**src/rtl/trap_nest_ctrl_if.sv**
```systemverilog
// Trap controller bus: exception/interrupt/mret/MIE inputs from the core and
// CSR file, plus the trap state reported back. The controller takes the
// slave modport; the core-side driver takes the master modport.
interface trap_nest_ctrl_if #(
  parameter int NUM_IRQ    = 4,
  parameter int NEST_DEPTH = 2
);
  localparam int DW = $clog2(NEST_DEPTH + 1);

  logic               i_exc_req;
  logic [3:0]         i_exc_cause;
  logic [NUM_IRQ-1:0] i_irq_pending;
  logic [NUM_IRQ-1:0] i_irq_enable;
  logic               i_mret;
  logic               i_mie_wr;
  logic               i_mie_wdata;
  logic               o_trap_mode;
  logic               o_flush;
  logic               o_trap_take;
  logic [4:0]         o_cause;
  logic               o_is_irq;
  logic               o_mie;
  logic [DW-1:0]      o_depth;
  logic               o_halt;

  modport master (
    output i_exc_req, i_exc_cause, i_irq_pending, i_irq_enable,
           i_mret, i_mie_wr, i_mie_wdata,
    input  o_trap_mode, o_flush, o_trap_take, o_cause, o_is_irq,
           o_mie, o_depth, o_halt
  );

  modport slave (
    input  i_exc_req, i_exc_cause, i_irq_pending, i_irq_enable,
           i_mret, i_mie_wr, i_mie_wdata,
    output o_trap_mode, o_flush, o_trap_take, o_cause, o_is_irq,
           o_mie, o_depth, o_halt
  );
endinterface

```
**src/rtl/trap_nest_ctrl.sv**
```systemverilog
// Machine-mode trap controller with nesting: prioritised exception/interrupt
// selection, timed flush before entry, nesting-depth counter and a stack of
// saved MIE bits that mret unwinds.
// Optional feature macro: TRAP_DOUBLE_FAULT_HALT_EN -- when defined, an
// exception at full nesting depth halts the core (o_halt, flush held) until
// reset; otherwise it is taken with depth saturated and the stack untouched.
module trap_nest_ctrl #(
  parameter int NUM_IRQ      = 4,
  parameter int NEST_DEPTH   = 2,
  parameter int FLUSH_CYCLES = 2
) (
  input logic            i_clk,
  input logic            i_rst,
  trap_nest_ctrl_if.slave bus
);
  localparam int DW = $clog2(NEST_DEPTH + 1);
  localparam int CW = $clog2(FLUSH_CYCLES + 1);
  localparam logic [DW-1:0] MAX_DEPTH  = DW'(NEST_DEPTH);
  localparam logic [CW-1:0] FLUSH_LOAD = CW'(FLUSH_CYCLES);

  typedef enum logic [1:0] {RUN, FLUSH, ENTER, HALT} state_t;

  state_t                state_q, state_d;
  logic [CW-1:0]         cnt_q, cnt_d;
  logic [4:0]            cause_q, cause_d;
  logic                  is_irq_q, is_irq_d;
  logic                  mie_q, mie_d;
  logic [DW-1:0]         depth_q, depth_d;
  logic [NEST_DEPTH-1:0] stack_q, stack_d;
  logic                  flush_q, flush_d;
  logic                  take_q, take_d;
  logic                  mode_q, mode_d;
  logic                  halt_q, halt_d;

  logic [NUM_IRQ-1:0]    irq_elig;
  logic                  irq_any;
  logic [4:0]            irq_idx;
  logic                  pop_bit;
  logic                  room;

  // Interrupts only compete while MIE is set and another nesting level is free.
  assign room = (depth_q < MAX_DEPTH);

  generate
    for (genvar gi = 0; gi < NUM_IRQ; gi++) begin : g_elig
      assign irq_elig[gi] = bus.i_irq_pending[gi] & bus.i_irq_enable[gi] & mie_q & room;
    end
  endgenerate

  // Lowest eligible interrupt index wins; stack top is the entry below depth.
  always_comb begin
    irq_any = |irq_elig;
    irq_idx = 5'd0;
    for (int i = NUM_IRQ - 1; i >= 0; i--) begin
      if (irq_elig[i]) irq_idx = 5'(i);
    end
    pop_bit = 1'b0;
    for (int i = 0; i < NEST_DEPTH; i++) begin
      if (depth_q == DW'(i + 1)) pop_bit = stack_q[i];
    end
  end

  // Next-state logic: acceptance beats mret, which beats an MIE write.
  always_comb begin
    state_d  = state_q;
    cnt_d    = cnt_q;
    cause_d  = cause_q;
    is_irq_d = is_irq_q;
    mie_d    = mie_q;
    depth_d  = depth_q;
    stack_d  = stack_q;
    halt_d   = halt_q;
    case (state_q)
      RUN: begin
        if (bus.i_exc_req) begin
          state_d  = FLUSH;
          cnt_d    = FLUSH_LOAD;
          cause_d  = {1'b0, bus.i_exc_cause};
          is_irq_d = 1'b0;
        end else if (irq_any) begin
          state_d  = FLUSH;
          cnt_d    = FLUSH_LOAD;
          cause_d  = irq_idx;
          is_irq_d = 1'b1;
        end else if (bus.i_mret && depth_q != '0) begin
          mie_d   = pop_bit;
          depth_d = depth_q - 1'b1;
        end else if (bus.i_mie_wr) begin
          mie_d = bus.i_mie_wdata;
        end
      end
      FLUSH: begin
        if (cnt_q == CW'(1)) begin
`ifdef TRAP_DOUBLE_FAULT_HALT_EN
          // Only an exception can be accepted at full depth, so this is a double fault.
          if (depth_q == MAX_DEPTH) begin
            state_d = HALT;
            halt_d  = 1'b1;
          end else begin
            state_d = ENTER;
          end
`else
          state_d = ENTER;
`endif
        end else begin
          cnt_d = cnt_q - 1'b1;
        end
      end
      ENTER: begin
        state_d = RUN;
        mie_d   = 1'b0;
        // At full depth the stack top is preserved and depth saturates.
        if (depth_q != MAX_DEPTH) begin
          for (int i = 0; i < NEST_DEPTH; i++) begin
            if (depth_q == DW'(i)) stack_d[i] = mie_q;
          end
          depth_d = depth_q + 1'b1;
        end
      end
      HALT: begin
        state_d = HALT;
      end
      default: begin
        state_d = RUN;
      end
    endcase
    flush_d = (state_d == FLUSH) || (state_d == HALT);
    take_d  = (state_d == ENTER);
    mode_d  = (depth_d != '0);
  end

  // State and output registers with synchronous reset.
  always_ff @(posedge i_clk) begin
    if (i_rst) begin
      state_q  <= RUN;
      cnt_q    <= '0;
      cause_q  <= '0;
      is_irq_q <= 1'b0;
      mie_q    <= 1'b0;
      depth_q  <= '0;
      stack_q  <= '0;
      flush_q  <= 1'b0;
      take_q   <= 1'b0;
      mode_q   <= 1'b0;
      halt_q   <= 1'b0;
    end else begin
      state_q  <= state_d;
      cnt_q    <= cnt_d;
      cause_q  <= cause_d;
      is_irq_q <= is_irq_d;
      mie_q    <= mie_d;
      depth_q  <= depth_d;
      stack_q  <= stack_d;
      flush_q  <= flush_d;
      take_q   <= take_d;
      mode_q   <= mode_d;
      halt_q   <= halt_d;
    end
  end

  assign bus.o_trap_mode = mode_q;
  assign bus.o_flush     = flush_q;
  assign bus.o_trap_take = take_q;
  assign bus.o_cause     = cause_q;
  assign bus.o_is_irq    = is_irq_q;
  assign bus.o_mie       = mie_q;
  assign bus.o_depth     = depth_q;
`ifdef TRAP_DOUBLE_FAULT_HALT_EN
  assign bus.o_halt      = halt_q;
`else
  assign bus.o_halt      = 1'b0;
`endif
endmodule

```
**src/flat_wrapper.sv**
```systemverilog
// flat-port wrapper written by rule: the top's interface ports become plain ports
module trap_nest_ctrl_flat 
#(
  parameter int NUM_IRQ      = 4,
  parameter int NEST_DEPTH   = 2,
  parameter int FLUSH_CYCLES = 2
)
  (i_clk, i_rst, bus_i_exc_req, bus_i_exc_cause, bus_i_irq_pending, bus_i_irq_enable, bus_i_mret, bus_i_mie_wr, bus_i_mie_wdata, bus_o_trap_mode, bus_o_flush, bus_o_trap_take, bus_o_cause, bus_o_is_irq, bus_o_mie, bus_o_depth, bus_o_halt);
  trap_nest_ctrl_if #(.NUM_IRQ(NUM_IRQ), .NEST_DEPTH(NEST_DEPTH)) bus_i ();
  input logic i_clk;
  input logic i_rst;
  input wire logic [$bits(bus_i.i_exc_req)-1:0] bus_i_exc_req;
  input wire logic [$bits(bus_i.i_exc_cause)-1:0] bus_i_exc_cause;
  input wire logic [$bits(bus_i.i_irq_pending)-1:0] bus_i_irq_pending;
  input wire logic [$bits(bus_i.i_irq_enable)-1:0] bus_i_irq_enable;
  input wire logic [$bits(bus_i.i_mret)-1:0] bus_i_mret;
  input wire logic [$bits(bus_i.i_mie_wr)-1:0] bus_i_mie_wr;
  input wire logic [$bits(bus_i.i_mie_wdata)-1:0] bus_i_mie_wdata;
  output wire logic [$bits(bus_i.o_trap_mode)-1:0] bus_o_trap_mode;
  output wire logic [$bits(bus_i.o_flush)-1:0] bus_o_flush;
  output wire logic [$bits(bus_i.o_trap_take)-1:0] bus_o_trap_take;
  output wire logic [$bits(bus_i.o_cause)-1:0] bus_o_cause;
  output wire logic [$bits(bus_i.o_is_irq)-1:0] bus_o_is_irq;
  output wire logic [$bits(bus_i.o_mie)-1:0] bus_o_mie;
  output wire logic [$bits(bus_i.o_depth)-1:0] bus_o_depth;
  output wire logic [$bits(bus_i.o_halt)-1:0] bus_o_halt;
  assign bus_i.i_exc_req = bus_i_exc_req;
  assign bus_i.i_exc_cause = bus_i_exc_cause;
  assign bus_i.i_irq_pending = bus_i_irq_pending;
  assign bus_i.i_irq_enable = bus_i_irq_enable;
  assign bus_i.i_mret = bus_i_mret;
  assign bus_i.i_mie_wr = bus_i_mie_wr;
  assign bus_i.i_mie_wdata = bus_i_mie_wdata;
  assign bus_o_trap_mode = bus_i.o_trap_mode;
  assign bus_o_flush = bus_i.o_flush;
  assign bus_o_trap_take = bus_i.o_trap_take;
  assign bus_o_cause = bus_i.o_cause;
  assign bus_o_is_irq = bus_i.o_is_irq;
  assign bus_o_mie = bus_i.o_mie;
  assign bus_o_depth = bus_i.o_depth;
  assign bus_o_halt = bus_i.o_halt;
  trap_nest_ctrl #(.NUM_IRQ(NUM_IRQ), .NEST_DEPTH(NEST_DEPTH), .FLUSH_CYCLES(FLUSH_CYCLES)) u_core (.i_clk(i_clk), .i_rst(i_rst), .bus(bus_i));
endmodule
```
**config.mk**
```make
export PLATFORM = asap7
export DESIGN_NAME = trap_nest_ctrl_flat
export DESIGN_NICKNAME = d
export VERILOG_FILES = /design/src/rtl/trap_nest_ctrl_if.sv /design/src/rtl/trap_nest_ctrl.sv /design/src/flat_wrapper.sv
export SDC_FILE = /design/constraint.sdc
export NUM_CORES = 1
export LEC_CHECK = 0
export ABC_AREA = 1
export BUFFER_PORTS_ARGS = -buffer_cell BUFx2_ASAP7_75t_R
export CAP_MARGIN = 20
export CORE_MARGIN = 1
export CORE_UTILIZATION = 35
export CORNER = WC
export DETAILED_ROUTE_END_ITERATION = 12
export REMOVE_ABC_BUFFERS = 1
export SLEW_MARGIN = 20
export SYNTH_ARGS = -nofsm -noshare
export SYNTH_HDL_FRONTEND = slang
export SYNTH_SLANG_ARGS = --single-unit
```
**constraint.sdc**
```tcl
# times in ps, capacitances in fF
create_clock -name i_clk -period 530 [get_ports i_clk]
set_clock_uncertainty 5 [all_clocks]
set_input_delay 53 -clock i_clk [delete_from_list [all_inputs] [get_ports i_clk]]
set_output_delay 53 -clock i_clk [all_outputs]
set_load 0.5 [all_outputs]
```
**asap7_excerpts/config.mk**
```make
# Some lines of asap7/config.mk
# The design's config.mk overrides what is set with ?=.
export DONT_USE_CELLS          = *x1p*_ASAP7* *xp*_ASAP7*
export DONT_USE_CELLS          += SDF* ICG*
export IO_PLACER_H             ?= M4
export IO_PLACER_V             ?= M5
export MIN_ROUTING_LAYER       ?= M2
export MIN_CLK_ROUTING_LAYER   ?= M4
export MAX_ROUTING_LAYER       ?= M7
```
**asap7_excerpts/tech.lef**
```lef
# Some lines of asap7/lef/asap7_tech_1x_201209.lef
LAYER M1
  TYPE ROUTING ;
  DIRECTION VERTICAL ;
  PITCH 0.036 ;
  WIDTH 0.018 ;
END M1
LAYER M2
  TYPE ROUTING ;
  DIRECTION HORIZONTAL ;
  WIDTH 0.018 ;
  PITCH 0.045 0.036 ;
END M2
LAYER M3
  TYPE ROUTING ;
  DIRECTION VERTICAL ;
  PITCH 0.036 ;
  WIDTH 0.018 ;
END M3
LAYER M4
  TYPE ROUTING ;
  DIRECTION HORIZONTAL ;
  PITCH 0.048 ;
  WIDTH 0.024 ;
END M4
LAYER M5
  TYPE ROUTING ;
  DIRECTION VERTICAL ;
  PITCH 0.048 ;
  WIDTH 0.024 ;
END M5
LAYER M6
  TYPE ROUTING ;
  DIRECTION HORIZONTAL ;
  PITCH 0.064 ;
  WIDTH 0.032 ;
END M6
LAYER M7
  TYPE ROUTING ;
  DIRECTION VERTICAL ;
  PITCH 0.064 ;
  WIDTH 0.032 ;
  TYPE ROUTING ;
  DIRECTION VERTICAL ;
END M7
# Some lines of asap7/lef/asap7sc7p5t_28_R_1x_220121a.lef
SITE asap7sc7p5t
  CLASS CORE ;
  SIZE 0.054 BY 0.270 ;
END asap7sc7p5t
```
**asap7_excerpts/setRC.tcl**
```tcl
# Some lines of asap7/setRC.tcl
# kohm/um and fF/um, for estimates until the routed wires are extracted.
set_layer_rc -layer M2 -resistance 4.62311E-02 -capacitance 1.84542E-01
set_layer_rc -layer M3 -resistance 3.63251E-02 -capacitance 1.53955E-01
set_layer_rc -layer M4 -resistance 2.03083E-02 -capacitance 1.89434E-01
set_layer_rc -layer M5 -resistance 1.93005E-02 -capacitance 1.71593E-01
set_layer_rc -layer M6 -resistance 1.18619E-02 -capacitance 1.76146E-01
set_layer_rc -layer M7 -resistance 1.25311E-02 -capacitance 1.47030E-01
set_wire_rc -signal -resistance 3.23151E-02 -capacitance 1.73323E-01
set_wire_rc -clock -resistance 5.13971E-02 -capacitance 1.44549E-01
```
**asap7_excerpts/cells.lib**
```liberty
/* An excerpt, not the whole library; the values are those that the flow read. It holds, for a
   selection of cell families, the type with the most total area after synthesis of the first run.
   It also covers part of the worst setup path after synthesis of the first run. Some of that path's
   arcs have their delay table, with only the index points near the path's slews and loads. Units
   and nominal conditions, the same in each file, are given once. Everything else is left out. */
/* asap7/lib/NLDM/asap7sc7p5t_AO_RVT_SS_nldm_211120.lib.gz */
library (asap7sc7p5t_AO_RVT_SS_nldm_211120) {
  delay_model : table_lookup;
  capacitive_load_unit (1,ff);
  leakage_power_unit : "1pW";
  time_unit : "1ps";
  voltage_unit : "1V";
  input_threshold_pct_fall : 50;
  input_threshold_pct_rise : 50;
  nom_temperature : 100;
  nom_voltage : 0.63;
  output_threshold_pct_fall : 50;
  output_threshold_pct_rise : 50;
  slew_lower_threshold_pct_fall : 10;
  slew_lower_threshold_pct_rise : 10;
  slew_upper_threshold_pct_fall : 90;
  slew_upper_threshold_pct_rise : 90;
  operating_conditions (PVT_0P63V_100C) {
    process : 1;
    temperature : 100;
    voltage : 0.63;
  }
  cell (AOI21x1_ASAP7_75t_R) {
    area : 0.11664;
    leakage_power () {
      value : 1808.77;
    }
    pin (Y) {
      direction : output;
      function : "(!A1 * !B) + (!A2 * !B)";
      max_capacitance : 23.04;
    }
    pin (A1) {
      direction : input;
      capacitance : 1.02945;
    }
    pin (A2) {
      direction : input;
      capacitance : 0.885352;
    }
    pin (B) {
      direction : input;
      capacitance : 1.06635;
    }
  }
}
/* asap7/lib/NLDM/asap7sc7p5t_INVBUF_RVT_SS_nldm_220122.lib.gz */
library (asap7sc7p5t_INVBUF_RVT_SS_nldm_211120) {
  lu_table_template (delay_template_7x7_x1) {
    variable_1 : input_net_transition;
    variable_2 : total_output_net_capacitance;
  }
  cell (INVx1_ASAP7_75t_R) {
    area : 0.04374;
    leakage_power () {
      value : 707.158;
    }
    pin (Y) {
      direction : output;
      function : "!A";
      max_capacitance : 46.08;
    }
    pin (A) {
      direction : input;
      capacitance : 0.578766;
    }
  }
  cell (INVx5_ASAP7_75t_R) {
    area : 0.10206;
    pin (Y) {
      direction : output;
      function : "!A";
      max_capacitance : 184.32;
      timing () {
        related_pin : "A";
        timing_sense : negative_unate;
        timing_type : combinational;
        cell_rise (delay_template_7x7_x1) {
          index_1 ("40, 80");
          index_2 ("2.88, 5.76");
          values ( \
            "17.801, 23.7823", \
            "23.2695, 31.507" \
          );
        }
      }
    }
    pin (A) {
      direction : input;
      capacitance : 2.69779;
    }
  }
}
/* asap7/lib/NLDM/asap7sc7p5t_OA_RVT_SS_nldm_211120.lib.gz */
library (asap7sc7p5t_OA_RVT_SS_nldm_211120) {
  lu_table_template (delay_template_7x7_x1) {
    variable_1 : input_net_transition;
    variable_2 : total_output_net_capacitance;
  }
  cell (OA21x2_ASAP7_75t_R) {
    area : 0.10206;
    leakage_power () {
      value : 2495.68;
    }
    pin (Y) {
      direction : output;
      function : "(A1 * B) + (A2 * B)";
      max_capacitance : 92.16;
    }
    pin (A1) {
      direction : input;
      capacitance : 0.513005;
    }
    pin (A2) {
      direction : input;
      capacitance : 0.542924;
    }
    pin (B) {
      direction : input;
      capacitance : 0.531608;
    }
  }
  cell (OAI21x1_ASAP7_75t_R) {
    area : 0.11664;
    pin (Y) {
      direction : output;
      function : "(!A1 * !A2) + (!B)";
      max_capacitance : 46.08;
      timing () {
        related_pin : "A2";
        timing_sense : negative_unate;
        timing_type : combinational;
        cell_rise (delay_template_7x7_x1) {
          index_1 ("20, 40");
          index_2 ("5.76, 11.52, 23.04");
          values ( \
            "51.0865, 87.5827, 160.341", \
            "56.1437, 92.663, 165.4" \
          );
        }
      }
    }
    pin (A1) {
      direction : input;
      capacitance : 1.02824;
    }
    pin (A2) {
      direction : input;
      capacitance : 0.874367;
    }
    pin (B) {
      direction : input;
      capacitance : 1.16756;
    }
  }
}
/* asap7/lib/NLDM/asap7sc7p5t_SEQ_RVT_SS_nldm_220123.lib */
library (asap7sc7p5t_SEQ_RVT_SS_nldm_220123) {
  lu_table_template (delay_template_7x7) {
    variable_1 : input_net_transition;
    variable_2 : total_output_net_capacitance;
  }
  cell (DFFHQNx1_ASAP7_75t_R) {
    area : 0.2916;
    leakage_power () {
      value : 3148.24;
    }
    pin (QN) {
      direction : output;
      function : "IQN";
      max_capacitance : 46.08;
      timing () {
        related_pin : "CLK";
        timing_sense : non_unate;
        timing_type : rising_edge;
        cell_fall (delay_template_7x7) {
          index_1 ("5, 10, 20");
          index_2 ("1.44, 2.88, 5.76");
          values ( \
            "77.2515, 90.3294, 109.369", \
            "79.0601, 92.1511, 111.196", \
            "82.6789, 95.7604, 114.813" \
          );
        }
      }
    }
    pin (CLK) {
      direction : input;
      capacitance : 0.446638;
    }
    pin (D) {
      direction : input;
      capacitance : 0.524726;
    }
    ff (IQN,IQNN) {
      clocked_on : "CLK";
      next_state : "!D";
    }
  }
}
/* asap7/lib/NLDM/asap7sc7p5t_SIMPLE_RVT_SS_nldm_211120.lib.gz */
library (asap7sc7p5t_SIMPLE_RVT_SS_nldm_211120) {
  lu_table_template (delay_template_7x7_x1) {
    variable_1 : input_net_transition;
    variable_2 : total_output_net_capacitance;
  }
  cell (AND2x2_ASAP7_75t_R) {
    area : 0.08748;
    leakage_power () {
      value : 2258.46;
    }
    pin (Y) {
      direction : output;
      function : "(A * B)";
      max_capacitance : 92.16;
      timing () {
        related_pin : "B";
        timing_sense : positive_unate;
        timing_type : combinational;
        cell_rise (delay_template_7x7_x1) {
          index_1 ("10, 20, 40");
          index_2 ("1.44, 2.88");
          values ( \
            "29.6422, 35.3243", \
            "32.8624, 38.5289", \
            "39.1545, 44.7979" \
          );
        }
      }
    }
    pin (A) {
      direction : input;
      capacitance : 0.447496;
    }
    pin (B) {
      direction : input;
      capacitance : 0.490388;
    }
  }
  cell (NAND2x2_ASAP7_75t_R) {
    area : 0.1458;
    pin (Y) {
      direction : output;
      function : "(!A) + (!B)";
      max_capacitance : 92.16;
      timing () {
        related_pin : "B";
        timing_sense : negative_unate;
        timing_type : combinational;
        cell_rise (delay_template_7x7_x1) {
          index_1 ("40, 80");
          index_2 ("1.44, 2.88");
          values ( \
            "23.2688, 29.5775", \
            "31.0298, 39.5017" \
          );
        }
      }
    }
    pin (A) {
      direction : input;
      capacitance : 1.79122;
    }
    pin (B) {
      direction : input;
      capacitance : 1.91095;
    }
  }
}
```
; Yosys cells after proc, flatten, opt, wreduce, memory -nomap -nowiden
; Cells that the tools add are included.
; Widths: inputs -> output; s select.
[op_classes]
n_eq_ne = 15
add_sub_neg = 3
n_lt_le_gt_ge = 1
mux = 28
reduce_logical = 15
n_bitwise = 12
[op_table]
columns = operator, count
row1 = $mux 2, 14
row2 = $and 1x1->1, 12
row3 = $eq 2x2->1 const B, 5
row4 = $mux 5, 2
row5 = $reduce_bool 2->1, 5
row6 = $reduce_and 3->1, 3
row7 = $eq 2x1->1 const B, 4
row8 = $mux 1, 8
row9 = $ne 2x2->1 const B, 4
row10 = $pmux 2 s2, 2
row11 = $pmux 2 s4, 1
row12 = $ne 3x2->1 const B, 2
row13 = $logic_not 2->1, 2
row14 = $reduce_and 4->1, 1
row15 = $reduce_or 4->1, 1
row16 = $sub 2x1->2 const B, 2
row17 = $add 2x1->2 const B, 1
row18 = $lt 2x2->1 const B, 1
row19 = $pmux 1 s2, 1
row20 = $reduce_and 2->1, 1
row21 = $logic_and 1x1->1, 1
row22 = $logic_or 1x1->1, 1
[word_totals]
elab_cells = 85
output_inout_bits = 13
register_bits = 18

; Depth between registers and ports, before layout
; Gate-level depths: netlist of the first run.
[logic_depth]
ltp_word = 9
ltp_mapped = 8
mapped_depth_nobuf = 8

; Least setup slack after synthesis of the first run
; No wires, ideal clock.
[synth_timing]
path_type = reg2reg
start = reg u_core.depth_q[1] (netlist: u_core.bus.o_depth[1])
end = reg u_core.cause_q[2] (netlist: u_core.bus.o_cause[2])
t_required_ps = 496.8
period_less_slack_ps = 378.7
setup_slack_ps = 151.3
path_buffers = 0
arrival_ps = 345.5
stages_incl_launch_ff = 8
setup_ps = 28.2
cell_sequence = DFFHQNx1 -> INVx5 -> NOR2x2 -> NAND2x2 -> NAND2x2 -> OAI21x1 -> AO21x1 -> AND2x2
[synth_via]
elab_chain_len = 5
elab_cells_between_ends = 8
[synth_lines]
columns = element, line_no
row1 = from (decl), trap_nest_ctrl.sv:28  ; logic [DW-1:0] depth_q, depth_d;
row2 = from (signal assigned), trap_nest_ctrl.sv:152  ; depth_q <= depth_d;
row3 = $lt 2x2->1 *, trap_nest_ctrl.sv:42  ; assign room = (depth_q < MAX_DEPTH);
row4 = $and 1x1->1, trap_nest_ctrl.sv:46  ; assign irq_elig[gi] = bus.i_irq_pending[gi] & bus.i_irq_enable[gi] & mie_q & room;
row5 = $reduce_or 4->1 *, trap_nest_ctrl.sv:52  ; irq_any = |irq_elig;
row6 = $reduce_bool 2->1 (no source line) *, n/a
row7 = $reduce_and 2->1 (no source line) *, n/a
row8 = to (signal assigned), trap_nest_ctrl.sv:149  ; cause_q <= cause_d;
row9 = to (decl), trap_nest_ctrl.sv:25  ; logic [4:0] cause_q, cause_d;
; Mark *: on every way between the ends. The rest lies on a longest branch, timed or not.
; A chain may end at the register's enable or synchronous reset.

; Final worst setup path of the first run
; Ends and elaborated chain as after synthesis.

; Cells and area after synthesis of the first run, for the excerpt's cell types
[synth_cells_by_type]
columns = cell_type, count, total_area_um2
row1 = DFFHQNx1, 16, 4.666
row2 = AOI21x1, 9, 1.050
row3 = AND2x2, 11, 0.962
row4 = INVx1, 19, 0.831
row5 = OA21x2, 7, 0.714
row6 = NAND2x2, 4, 0.583
row7 = OAI21x1, 3, 0.350
row8 = INVx5, 1, 0.102
row9 = types not in the excerpt (18), 55, 5.249
row10 = total, 125, 14.507

; Cell delays on the worst setup path before layout of the first run
; No wires, ideal clock.
[synth_launch]
path_type = reg2reg
launch_clk_at_ps = 0.0
[synth_arcs]
columns = cell_type, pins, edge_in_out, in_slew_ps, load_cap_fF, cell_delay_ps
row1 = DFFHQNx1, CLK to QN, rise to fall, 0.0, 5.36, 104.9
row2 = INVx5, A to Y, fall to rise, 77.9, 4.41, 27.3
row3 = NOR2x2, B to Y, rise to fall, 33.4, 5.91, 32.0
row4 = NAND2x2, B to Y, fall to rise, 47.3, 2.87, 31.3
row5 = NAND2x2, A to Y, rise to fall, 35.2, 3.65, 23.1
row6 = OAI21x1, A2 to Y, fall to rise, 28.2, 6.62, 58.6
row7 = AO21x1, A1 to Y, rise to rise, 104.1, 0.49, 40.0
row8 = AND2x2, B to Y, rise to rise, 16.7, 0.52, 28.2
[synth_capture]
arrival_ps = 345.5
t_required_ps = 496.8
setup_slack_ps = 151.3

==> results.txt, run 1 <==
The summed negative setup slack over all endpoints is 0 ps. Count of pins over their slew limit: 0. The largest fanout on the critical path was 8. For this run, the top clock speed supported by timing is 2490 MHz. The final antenna-violating net count came out at 0.

The cell with the largest stage delay on the worst path was DFFHQNx1_ASAP7_75t_R. Once detailed placement completed, the half-perimeter wirelength came to 236 um. The maximum single-stage delay on the critical path is 122 ps.

Clock-pin slew was measured on the worst setup and hold paths at 45 ps. The floorplan has 23 rows. Path class of the lowest-slack min-delay path: in -> reg.

The tree built by TritonCTS fans out to 16 sinks. The repair_antennas step left the layout with diodes totalling 0. The run gives 31 as the top-level I/O count. The overflow left after global routing is 0, and the quantity of I/O buffers inserted on ports is 28. In this run the standard cell core region covers 39.6 um^2. The routed layout has 1,042 vias. TritonCTS built the clock tree. STA puts the critical path data required time at 571 ps. Yosys attributes the largest share of cell area to DFFHQNx1_ASAP7_75t_R (32%), AOI21x1_ASAP7_75t_R (7.2%), AND2x2_ASAP7_75t_R (6.6%), AO21x1_ASAP7_75t_R (6.0%), INVx1_ASAP7_75t_R (5.7%).

The later pin in the worst-skew pair is clocked with a latency of 64 ps. Number of library cell types mapped by synthesis: 26. For the number of global-route vias before repair, the log shows 1,053. Buffers inserted to repair hold after CTS numbered 0. After detailed routing, the number of vias per cell comes to 5.29. The die covers 71.2 um^2. The buffer type at the clock tree root was BUFx2_ASAP7_75t_R. Setup violations remaining at the end of the flow were counted as 0. The synthesized area per cell works out to 0.116 um^2. In this run the most used layer during global routing was M2. The routing usage on M4 was 0.0222. At the worst endpoint, the arrival time is 443 ps.

The width of the chip was 8.44 um; the pin count of the biggest net entering global routing was 11. The tools report the count of cells resized by post-cts repair as 0. After the last flow step, the layout net total stands at 170. In the routed design, unresolved DRC markers number 0.

The relative slew slack was 0.570; the setup fix buffers added after clock tree synthesis was 0. The area growth from synthesis to layout is 21.8%. The fraction of layout cells with a size suffix above 1 works out to 0.411. The initial cell density of the core is 0.367. The final layout contains routed wiring with a total length of 269 um. For the finished layout, the period the worst path requires is 402 ps.

The actual transition at the worst max-transition pin was 137 ps; the number of synthesized register bits was 16. The cell taking the most area after synthesis was DFFHQNx1_ASAP7_75t_R. The M3 global-route usage is 0.0968. The tools report the fill cell total of the finished layout as 244. The worst setup path is captured at a flip-flop. The ratio of final minimum period to clock period works out to 0.758. The routing usage on M2 is 0.103, and the pre-CTS setup slack is 130 ps. The congestion estimate from routability-driven global placement came to 0.499. The tools report the number of H-tree levels as 1. The count of synthesis-stage warnings from yosys was 1; the proportion of netlist area held by the largest area contributor was 0.322. The logs give 212 nW for the standby leakage power and 0 for the number of max-cap violations. The pre-antenna-repair detailed-routing pass consisted of 3 iterations. The worst-case clock buffer depth was 2. The most numerous cell type found on the critical path is NAND2x2_ASAP7_75t_R. After detailed routing, the average wire length per cell comes to 1.37 um.

The run gives 0 as the number of hold-slack violations in the final timing report. Setup slack closes at 128 ps. In this run the power density over the cells is 4280 nW/um^2.

The run finished with clean final reports. The tools report the kind of start point of the critical path as a flip-flop. The synthesized netlist occupies a cell area of 14.5 um^2. The first global-routing pass estimated 448 um of wire. Setup repair after global routing left no endpoint under its margin.

The startpoint-to-endpoint class of the critical path is reg -> reg. The peak supply drop is 1160 uV. The die boundary height is 8.44 um, and the global routing usage summed across all routing layers is 0.0511.

Walking the worst path, the cells encountered are INVx5, NOR2x2, NAND2x2, NAND2x2, OAI21x1, AO21x1, AND2x2. The number of clock buffers added by TritonCTS is 3. The logs give 21 for the detailed router's first-iteration violation count and 0.322 for the register area share after synthesis. The cell count after synthesis came out at 125.
-- layer usage --
metal  up-vias  wire length (um)
M7           -                 0
M2         530               102
M3          48               124
M4          17                23
M1         447                 -
M5           0                19
M6           0                 0
-- layout by cell type, fill, tap and decap left out, drive strengths merged --
cell and instances:
BUF 32, INV 23, DFFHQN 16, AND2 11
NAND2 11, AO21 10, AOI21 9, NOR2 9
OA21 7, AND3 5, OR3 4, OAI21 3
NAND3 2, AOI211 2, OA211 2, TIELO 2
OAI22 1, AO22 1, AND4 1
-- stage by stage --
stage	area, um^2	instances	util	hold slack (ps)	power, mW
after global placement	17.3	193	0.438	89.0	0.0606
after CTS	17.7	197	0.447	10.1	0.0763
after floorplan	14.0	119	-	39.3	0.0545
after global routing	17.7	197	0.447	8.69	0.0789
final	17.7	197	0.447	11.3	0.0756
after detailed placement	17.3	193	0.438	89.1	0.0608
-- logic make-up (layout without fill, tap and decap cells) --
family,count (synthesis),in the layout,synth area share
compound gates,35,35,0.266
buf+inv,30,55,0.119
flops,16,16,0.322
other cells,1,2,0.00302
simple gates,43,43,0.290
-- area by class of cell --
| type | instances | area [um^2] | area share |
|---|---|---|---|
| Multi-Input combinational cell | 78 | 8.08 | 0.457 |
| Clock buffer | 4 | 0.335 | 0.0190 |
| Inverter | 23 | 1.12 | 0.0635 |
| Sequential cell | 16 | 4.67 | 0.264 |
| Tap cell | 46 | 1.34 | 0.0759 |
| Timing Repair Buffer | 28 | 2.04 | 0.116 |
| Tie cell | 2 | 0.0875 | 0.00495 |
-- state kept, by name (all words and copies together) (netlist names) --
| name | count |
|---|---|
| u_core.bus.o_cause | 4 |
| u_core.cnt_q | 2 |
| u_core.bus.o_is_irq | 1 |
| u_core.bus.o_mie | 1 |
| u_core.state_q | 2 |
| u_core.stack_q | 2 |
| u_core.bus.o_trap_mode | 1 |
| u_core.bus.o_depth | 2 |
| u_core.bus.o_trap_take | 1 |
-- final timing paths --
| check | depth (start not counted) | to | slack, ps | start |
|---|---|---|---|---|
| worst min-delay path | 3 | u_core.bus.o_cause[1]$_SDFFE_PP0P_ | 11 | bus_i_exc_cause[1] |
| worst min register to register | 2 | u_core.bus.o_cause[1]$_SDFFE_PP0P_ | 92 | u_core.bus.o_cause[1]$_SDFFE_PP0P_ |
| worst max register to register | 7 | u_core.bus.o_cause[2]$_SDFFE_PP0P_ | 128 | u_core.bus.o_depth[1]$_SDFF_PP0_ |
| worst max-delay path | 7 | u_core.bus.o_cause[2]$_SDFFE_PP0P_ | 128 | u_core.bus.o_depth[1]$_SDFF_PP0_ |
-- worst max-delay path, delay by kind of cell, from the launching register on --
kind / cells / cell delay (ps)
AOI/OAI and AO/OA: 2 / 106
buffers and inverters: 1 / 29
DFF: 1 / 122
and+or+nand+nor: 4 / 120
-- cells in the mapped netlist, drive strengths merged --
cell,count
TIELO,1
OA21,7
INV,23
OR3,4
AND2,11
AND4,1
OA211,2
AO22,1
BUF,7
OAI22,1
NAND2,11
AOI21,9
NOR2,9
OAI21,3
AOI211,2
AND3,5
DFFHQN,16
AO21,10
NAND3,2
-- power by group --
part / total [mW] / switching, mW / internal (mW)
registers: 0.0355 / 0.00291 / 0.0326
logic: 0.0239 / 0.0125 / 0.0112
clock network: 0.0161 / 0.00893 / 0.00721
No activity file was read; power rests on OpenSTA's default activity.
==> run 2: changes to the inputs <==
==> constraint.sdc (replaced) <==
# times in ps, capacitances in fF
create_clock -name i_clk -period 410 [get_ports i_clk]
set_clock_uncertainty 5 [all_clocks]
set_input_delay 41 -clock i_clk [delete_from_list [all_inputs] [get_ports i_clk]]
set_output_delay 41 -clock i_clk [all_outputs]
set_load 0.5 [all_outputs]
==> run 2 against run 1 <==
Against the previous run:
- register-to-register slack worse by 95 ps
- critical endpoint is now u_core.bus.o_cause[3]$_SDFFE_PP0P_
- sequential power up 28%
- worst hold slack worse by 5.4 ps
- clock power up 30%
- sequential share of layout area down 0.32 points
- utilization up 0.55 points
- largest cell class unchanged
- non-clock buffer count up 3
- largest power group unchanged
- via count down 0.38%
- highest routed layer unchanged
==> results.txt, run 2 (same netlist as run 1, synthesis figures left out) <==
The run finished with clean final reports. Setup repair after global routing left no endpoint under its margin. The number of max-cap violations is 0 (unchanged). By instance count, the cell type seen most on the critical path is NAND2x2_ASAP7_75t_R. Flip-flop count of the largest register, all copies and words added: 4 (unchanged). The count of cells resized by post-cts repair was 0 (unchanged); the number of cell instances on the worst register-to-register path was 7 (unchanged). The post-route minimum period is 377 ps (-24.6 ps). The final weighted congestion in routability-driven placement is 0.490 (-1.6%), and the global routing usage summed across all routing layers is 0.0520 (+0.000935). The relative slew slack is 0.635 (+0.0645), and the post-layout instance area is 17.9 um^2 (+1.2%). The average detailed-routed wire length per instance is 1.34 um (-1.9%), and the setup fix buffers added after clock tree synthesis is 0 (unchanged).

The number of CTS-inserted buffers came out at 3 (unchanged). The critical path is of the reg -> reg type. The initial cell density of the core is 0.367 (unchanged). The signal on the critical path passes through INVx5, NOR2x2, NAND2x2, NAND2x2, OAI21x1, AO21x1, AND2x2.

The number of setup violations in the final report is 0 (unchanged), and the net switching share of the total power is 0.323 (+0.000586). In this run the worst hold path is classified as in -> reg. Ratio of final minimum period to clock period: 0.920 (+0.162). The width of the chip is 8.44 um (unchanged), and the global-route wire length before repair is 465 um (+3.8%). The internal power component is 66.3 uW (+30%), and the antenna diode count is 0 (unchanged). The post-detailed-route via-to-cell ratio works out to 5.19 (-1.9%). For the pin count of the biggest net entering global routing, the log shows 11 (unchanged). The top-level I/O count was 31 (unchanged). The fraction of layout cells with a size suffix above 1 was 0.422 (+0.0115); the count of pins over their slew limit was 0 (unchanged). Kind of start point of the critical path: a flip-flop.

The area added between synthesis and finish came out at 23.3%. The post-cts hold buffer count came out at 1 (+1). The actual transition at the worst max-transition pin was 117 ps (-20.6 ps). The routed via count came out at 1,038 (-0.38%). The quantity of I/O buffers inserted on ports is 28 (unchanged), and the cell depth of the worst min-delay path is 2 (-1). The peak supply drop came out at 1300 uV (+12%).

In the layout the commonest cells are BUFx2_ASAP7_75t_R (34), INVx1_ASAP7_75t_R (19), DFFHQNx1_ASAP7_75t_R (16), AND2x2_ASAP7_75t_R (11), AO21x1_ASAP7_75t_R (10). The maximum single-stage delay on the critical path is 107 ps (-16 ps), and the area inside the core boundary is 39.6 um^2 (unchanged). For the total DRC errors in the routed layout, the log shows 0 (unchanged). The number of global-route vias before repair is 1,076 (+2.2%), and the detailed router's first-iteration violation count is 21 (unchanged). The clock transition time at the flip-flop clock pins of the worst setup and hold paths is 47 ps (+2 ps).

The tools report the aggregate routed wire length as 268 um (-0.37%). The run gives 0.213 (about the same) as the clock share of power. The number of H-tree levels was 1 (unchanged); the source-to-sink clock delay at the later pin of the worst-skew pair was 64 ps (about the same).

The overall die area is 71.2 um^2 (unchanged), and the number of cell rows is 23 (unchanged). The run gives 2 (unchanged) as the worst-case clock buffer depth. For this design, the slowest cell found on the critical path is DFFHQNx1_ASAP7_75t_R. The leading cell type in the layout, fill and taps excluded was BUFx2_ASAP7_75t_R. Overflow left after global routing: 0 (unchanged).

TritonCTS built the clock tree. The logs give 211 (-14%) for the fill cell total of the finished layout and 200 (+1.5%) for the final instance count without filler cells. The number of sinks handled by clock tree synthesis is 16 (unchanged). The standby leakage power was 215 nW (+1.6%). The register-to-register setup slack was 33 ps (-95 ps).

The logs give 2650 MHz (+6.5%) for the maximum operating frequency and 195 (+1.0%) for the number of placed instances, taps included. The largest fanout on the critical path is 8 (unchanged), and the number of nets in the layout is 173 (+1.8%). The logs give 0 ps (unchanged) for the summed negative setup slack over all endpoints and 0 (unchanged) for the final antenna-violating net count. The endpoint class of the critical path was a flip-flop. The combinational group share of total power is 0.327 (+0.011), and the endpoint arrival time on the critical path is 418 ps (-25 ps). The die boundary height works out to 8.44 um (unchanged).

The tools report the count of TritonRoute iterations in the first routing pass as 3 (unchanged). The tree is rooted in a BUFx2_ASAP7_75t_R. The net switching power figure came out at 31.8 uW (+30%). The logs give 0.460 (-0.010) for the register share of total power and 232 um (-1.8%) for the detailed-placement wirelength estimate. The cell area after placement was 17.5 um^2 (+0.84%); the required time at the endpoint of the critical path was 451 ps (-120 ps).

The tools report the number of hold-slack violations in the final timing report as 0 (unchanged). The cell area power density came out at 5490 nW/um^2 (+28%).
## run 2: cell types whose count changed in the layout (fill, tap and decap cells not counted)
cell               delta
BUFx2_ASAP7_75t_R     +3
## run 2: per-stage QoR
step | util | setup slack, ps | hold WS [ps] | power [mW]
2_1_floorplan | - | 31.3 | 27.3 | 0.0704
3_3_place_gp | 0.442 | 39.1 | 77.3 | 0.0787
6_report | 0.452 | 32.6 | 5.85 | 0.0983
3_5_place_dp | 0.442 | 35.6 | 76.9 | 0.0789
5_1_grt | 0.452 | 17.6 | 4.12 | 0.102
4_1_cts | 0.452 | 31.0 | 5.27 | 0.0990
## run 2: layer usage
| metal | GRT usage | part of all wire | up-vias | wire length [um] |
|---|---|---|---|---|
| M2 | 0.109 | 0.38 | 520 | 102 |
| M5 | 0.0258 | 0.071 | 0 | 19 |
| M3 | 0.0991 | 0.45 | 51 | 121 |
| M4 | 0.0222 | 0.093 | 14 | 25 |
| M7 | 0 | 0 | - | 0 |
| M6 | 0 | 0 | 0 | 0 |
| M1 | - | - | 453 | - |
## run 2: final cells by class
| type | count | area [um^2] | share of cell area |
|---|---|---|---|
| tie | 2 | 0.0875 | 0.00489 |
| tap | 46 | 1.34 | 0.0750 |
| multi-input combinational | 78 | 8.08 | 0.452 |
| inverter | 23 | 1.12 | 0.0628 |
| timing repair buffer | 31 | 2.26 | 0.126 |
| sequential | 16 | 4.67 | 0.261 |
| clock buffer | 4 | 0.335 | 0.0187 |
## run 2: power by group through the flow
stage          combinational (mW)  sequential, mW  clock, mW
3_5_place_dp               0.0320          0.0469          0
2_1_floorplan              0.0235          0.0469          0
3_3_place_gp               0.0319          0.0468          0
6_report                   0.0321          0.0453     0.0209
4_1_cts                    0.0323          0.0452     0.0214
5_1_grt                    0.0342          0.0455     0.0223
## run 2: worst max-delay path: cells and delay by family, from the launching register on
family | cells | cell delay [ps]
AO/OA/AOI/OAI | 2 | 105
buffers and inverters | 1 | 25
flip-flops | 1 | 107
AND/OR/NAND/NOR | 4 | 117
## run 2: final timing paths
kind	endpoint	startpoint
worst max-delay path	u_core.bus.o_cause[3]$_SDFFE_PP0P_	u_core.bus.o_depth[1]$_SDFF_PP0_
worst min-delay path	u_core.cnt_q[1]$_SDFFE_PP0P_	i_rst
worst max register to register	u_core.bus.o_cause[3]$_SDFFE_PP0P_	u_core.bus.o_depth[1]$_SDFF_PP0_
worst min register to register	u_core.bus.o_is_irq$_SDFFE_PP0P_	u_core.bus.o_is_irq$_SDFFE_PP0P_
==> run 3: changes to the inputs <==
--- a/config.mk
+++ b/config.mk
@@ -8,7 +8,7 @@
 export ABC_AREA = 1
 export BUFFER_PORTS_ARGS = -buffer_cell BUFx2_ASAP7_75t_R
 export CAP_MARGIN = 20
-export CORE_MARGIN = 1
+export CORE_MARGIN = 1.2
 export CORE_UTILIZATION = 35
 export CORNER = WC
 export DETAILED_ROUTE_END_ITERATION = 12
==> run 3 against run 2 <==
Against the previous run:
- critical path depth is the same
- non-clock buffer count is the same
- power grew 0.35%
- fmax shrank 1.4%
- final area is the same
- cell count is the same
- setup slack lost 5.3 ps
- routed wire length grew 3.0%
- combinational power grew 1%
- sequential share of layout area is the same
- critical path type unchanged
==> results.txt, run 3 (same netlist as run 1, synthesis figures left out) <==
The run finished with clean final reports. Buffer type at the clock tree root: BUFx2_ASAP7_75t_R. The tools report the global routing usage summed across all routing layers as 0.0464 (-0.00558). The flip-flop count of the largest register, all copies and words added is 4 (unchanged). The signal on the critical path passes through INVx5, NOR2x2, NAND2x2, NAND2x2, OAI21x1, AO21x1, AND2x2. The register share of total power was 0.455 (-0.005). The number of hold-slack violations in the final timing report was 0 (unchanged). For the number of H-tree levels, the log shows 1 (unchanged). The worst setup path is launched from a flip-flop.

The run gives 27 ps (-5 ps) as the register-to-register setup slack. The global-route wire length before repair came out at 461 um (-0.86%). The die boundary height was 8.84 um (+4.7%); the final antenna-violating net count was 0 (unchanged). The startpoint of the lowest-slack register-to-register path is u_core.bus.o_depth[1]$_SDFF_PP0_.

The number of cell instances on the worst register-to-register path works out to 7 (unchanged). The peak supply drop is 1190 uV (-8.3%), and the combinational group share of total power is 0.329 (+0.002). For the total DRC errors in the routed layout, the log shows 0 (unchanged).

For the number of placed instances, taps included, the log shows 195 (unchanged). The routed via count is 1,076 (+3.7%), and the area added between synthesis and finish is 23.3% (unchanged). The number of sinks handled by clock tree synthesis is 16 (unchanged), and the aggregate routed wire length is 276 um (+3.0%). For the required time at the endpoint of the critical path, the log shows 452 ps (about the same).

In this run the critical register-to-register path is captured at u_core.bus.o_cause[3]$_SDFFE_PP0P_. The tools report the relative slew slack as 0.622 (-0.0128). The tools report the number of global-route vias before repair as 1,060 (-1.5%). The detailed router's first-iteration violation count came out at 9 (-57%).

The post-route minimum period was 383 ps (+5.33 ps); the actual transition at the worst max-transition pin was 121 ps (+4.11 ps). M2 is the most crowded layer. The fraction of layout cells with a size suffix above 1 was 0.422 (unchanged). The tools report the wire length on M3 as 120 um (-0.83%).

For the standby leakage power, the log shows 215 nW (unchanged). TritonCTS built the clock tree. The run gives 0.0196 (-0.00263) as the routing usage on M4. The antenna diode count came out at 0 (unchanged). The average detailed-routed wire length per instance was 1.38 um (+3.0%). The quantity of I/O buffers inserted on ports works out to 28 (unchanged). In this run the most critical hold path is launched from i_rst.

The tools report the number of CTS-inserted buffers as 3 (unchanged). The path class of the lowest-slack min-delay path was in -> reg. The area inside the core boundary was 39.6 um^2 (unchanged); the combined buffer and inverter count along the critical path was 1 (unchanged). The cell area power density is 5510 nW/um^2 (+0.35%), and the M3 global-route usage is 0.0842 (-0.0149). The post-detailed-route via-to-cell ratio came out at 5.38 (+3.7%). The maximum single-stage delay on the critical path came out at 107 ps (about the same).

The final instance count without filler cells is 200 (unchanged), and the pin count of the biggest net entering global routing is 11 (unchanged). The worst hold path endpoint is u_core.cnt_q[0]$_SDFFE_PP0P_. Setup repair after global routing left no endpoint under its margin. Number of cell rows: 23 (unchanged). The logs give 236 um (+1.9%) for the detailed-placement wirelength estimate and 111 um (+8.8%) for the M2 wire length.

The net switching power figure was 32.1 uW (+1.1%). For the final weighted congestion in routability-driven placement, the log shows 0.495 (+0.86%). The count of pins over their slew limit is 0 (unchanged), and the overall die area is 78.1 um^2 (+9.7%). The clock share of power is 0.216 (+0.003), and the count of TritonRoute iterations in the first routing pass is 2 (-1).

The endpoint arrival time on the critical path is 425 ps (+7 ps), and the ratio of final minimum period to clock period is 0.933 (+0.0130). The run gives 2 (unchanged) as the worst-case clock buffer depth. The worst setup path is captured at a flip-flop. Net switching share of the total power: 0.326 (+0.00253).

In this design, the largest share of critical-path delay is due to simple AND/OR/NAND/NOR gates. The run gives 0 ps (unchanged) as the summed negative setup slack over all endpoints. The run gives 17.5 um^2 (unchanged) as the cell area after placement. Most common cell type on the critical path: NAND2x2_ASAP7_75t_R.

The clock transition time at the flip-flop clock pins of the worst setup and hold paths was 46 ps (about the same). The setup fix buffers added after clock tree synthesis was 0 (unchanged). Startpoint-to-endpoint class of the critical path: reg -> reg. The logs give 2610 MHz (-1.4%) for the maximum operating frequency and 0 (unchanged) for the overflow left after global routing. The source-to-sink clock delay at the later pin of the worst-skew pair was 65 ps (about the same). The run gives 0 (unchanged) as the number of setup violations in the final report. For the number of max-cap violations, the log shows 0 (unchanged).

In the layout the commonest cells are BUFx2_ASAP7_75t_R (34), INVx1_ASAP7_75t_R (19), DFFHQNx1_ASAP7_75t_R (16), AND2x2_ASAP7_75t_R (11), AO21x1_ASAP7_75t_R (10). The cell with the largest stage delay on the worst path is DFFHQNx1_ASAP7_75t_R. The tools report the fill cell total of the finished layout as 201 (-4.7%). The number of nets in the layout is 173 (unchanged), and the post-layout instance area is 17.9 um^2 (unchanged). The initial cell density of the core came out at 0.367 (unchanged). The cell depth of the worst min-delay path is 2 (unchanged), and the top-level I/O count is 31 (unchanged).

The leading cell type in the layout, fill and taps excluded is BUFx2_ASAP7_75t_R. The largest fanout on the critical path is 8 (unchanged), and the internal power component is 66.3 uW (about the same). The logs give 27 um (+8.0%) for the M4 routed wirelength and 0.0985 (-0.0102) for the routing usage on M2. Width of the chip: 8.84 um (+4.7%).
==> run 3: stage by stage <==
stage	setup WS [ps]	total power, mW	utilization	hold slack (ps)
after detailed placement	31.5	0.0787	0.442	77.3
final	27.3	0.0986	0.452	3.95
after global routing	9.56	0.103	0.452	3.69
after floorplan	31.3	0.0704	-	27.3
after CTS	24.9	0.0991	0.452	4.19
after global placement	39.1	0.0787	0.442	77.1
==> run 3: area by class of cell <==
| cell class | count | area (um^2) | area share |
|---|---|---|---|
| Clock buffer | 4 | 0.335 | 0.0187 |
| Inverter | 23 | 1.12 | 0.0628 |
| Multi-Input combinational cell | 78 | 8.08 | 0.452 |
| Sequential cell | 16 | 4.67 | 0.261 |
| Tap cell | 46 | 1.34 | 0.0750 |
| Tie cell | 2 | 0.0875 | 0.00489 |
| Timing Repair Buffer | 31 | 2.26 | 0.126 |
==> run 3: worst reg2reg max path, stage by stage, from the launching register on <==
cell	delay [ps]
DFFHQNx1_ASAP7_75t_R	107
INVx5_ASAP7_75t_R	25
NOR2x2_ASAP7_75t_R	32
NAND2x2_ASAP7_75t_R	34
NAND2x2_ASAP7_75t_R	25
OAI21x1_ASAP7_75t_R	65
AO21x1_ASAP7_75t_R	44
AND2x2_ASAP7_75t_R	29
==> run 3: repair_timing <==
| action | in CTS | in global routing |
|---|---|---|
| gates resized for setup | 0 | 0 |
| hold endpoints to repair | 1 | 0 |
| hold buffers | 1 | 0 |
==> run 3: metal layers <==
metal | part of all wire | vias up
M2 | 0.40 | 543
M4 | 0.098 | 15
M6 | 0 | 0
M7 | 0 | -
M5 | 0.062 | 0
M1 | - | 453
M3 | 0.43 | 65
==> run 3: power by group through the flow <==
stage	Clock (mW)	Combinational [mW]	Sequential (mW)
3_5_place_dp	0	0.0324	0.0464
2_1_floorplan	0	0.0235	0.0469
6_report	0.0213	0.0325	0.0449
5_1_grt	0.0229	0.0345	0.0451
3_3_place_gp	0	0.0323	0.0464
4_1_cts	0.0216	0.0327	0.0448
==> run 3: worst max path at each step <==
stage | from | slack (ps) | to | cells past startpoint
6_report | u_core.bus.o_depth[1]$_SDFF_PP0_ | 27 | u_core.bus.o_cause[3]$_SDFFE_PP0P_ | 7
5_1_grt | u_core.bus.o_depth[1]$_SDFF_PP0_ | 10 | u_core.bus.o_cause[3]$_SDFFE_PP0P_ | 7
4_1_cts | u_core.bus.o_depth[1]$_SDFF_PP0_ | 25 | u_core.bus.o_cause[3]$_SDFFE_PP0P_ | 7
3_5_place_dp | u_core.bus.o_depth[1]$_SDFF_PP0_ | 31 | u_core.bus.o_cause[3]$_SDFFE_PP0P_ | 7
3_3_place_gp | u_core.bus.o_depth[1]$_SDFF_PP0_ | 39 | u_core.bus.o_cause[3]$_SDFFE_PP0P_ | 7
2_1_floorplan | u_core.bus.o_depth[1]$_SDFF_PP0_ | 31 | u_core.bus.o_cause[2]$_SDFFE_PP0P_ | 7
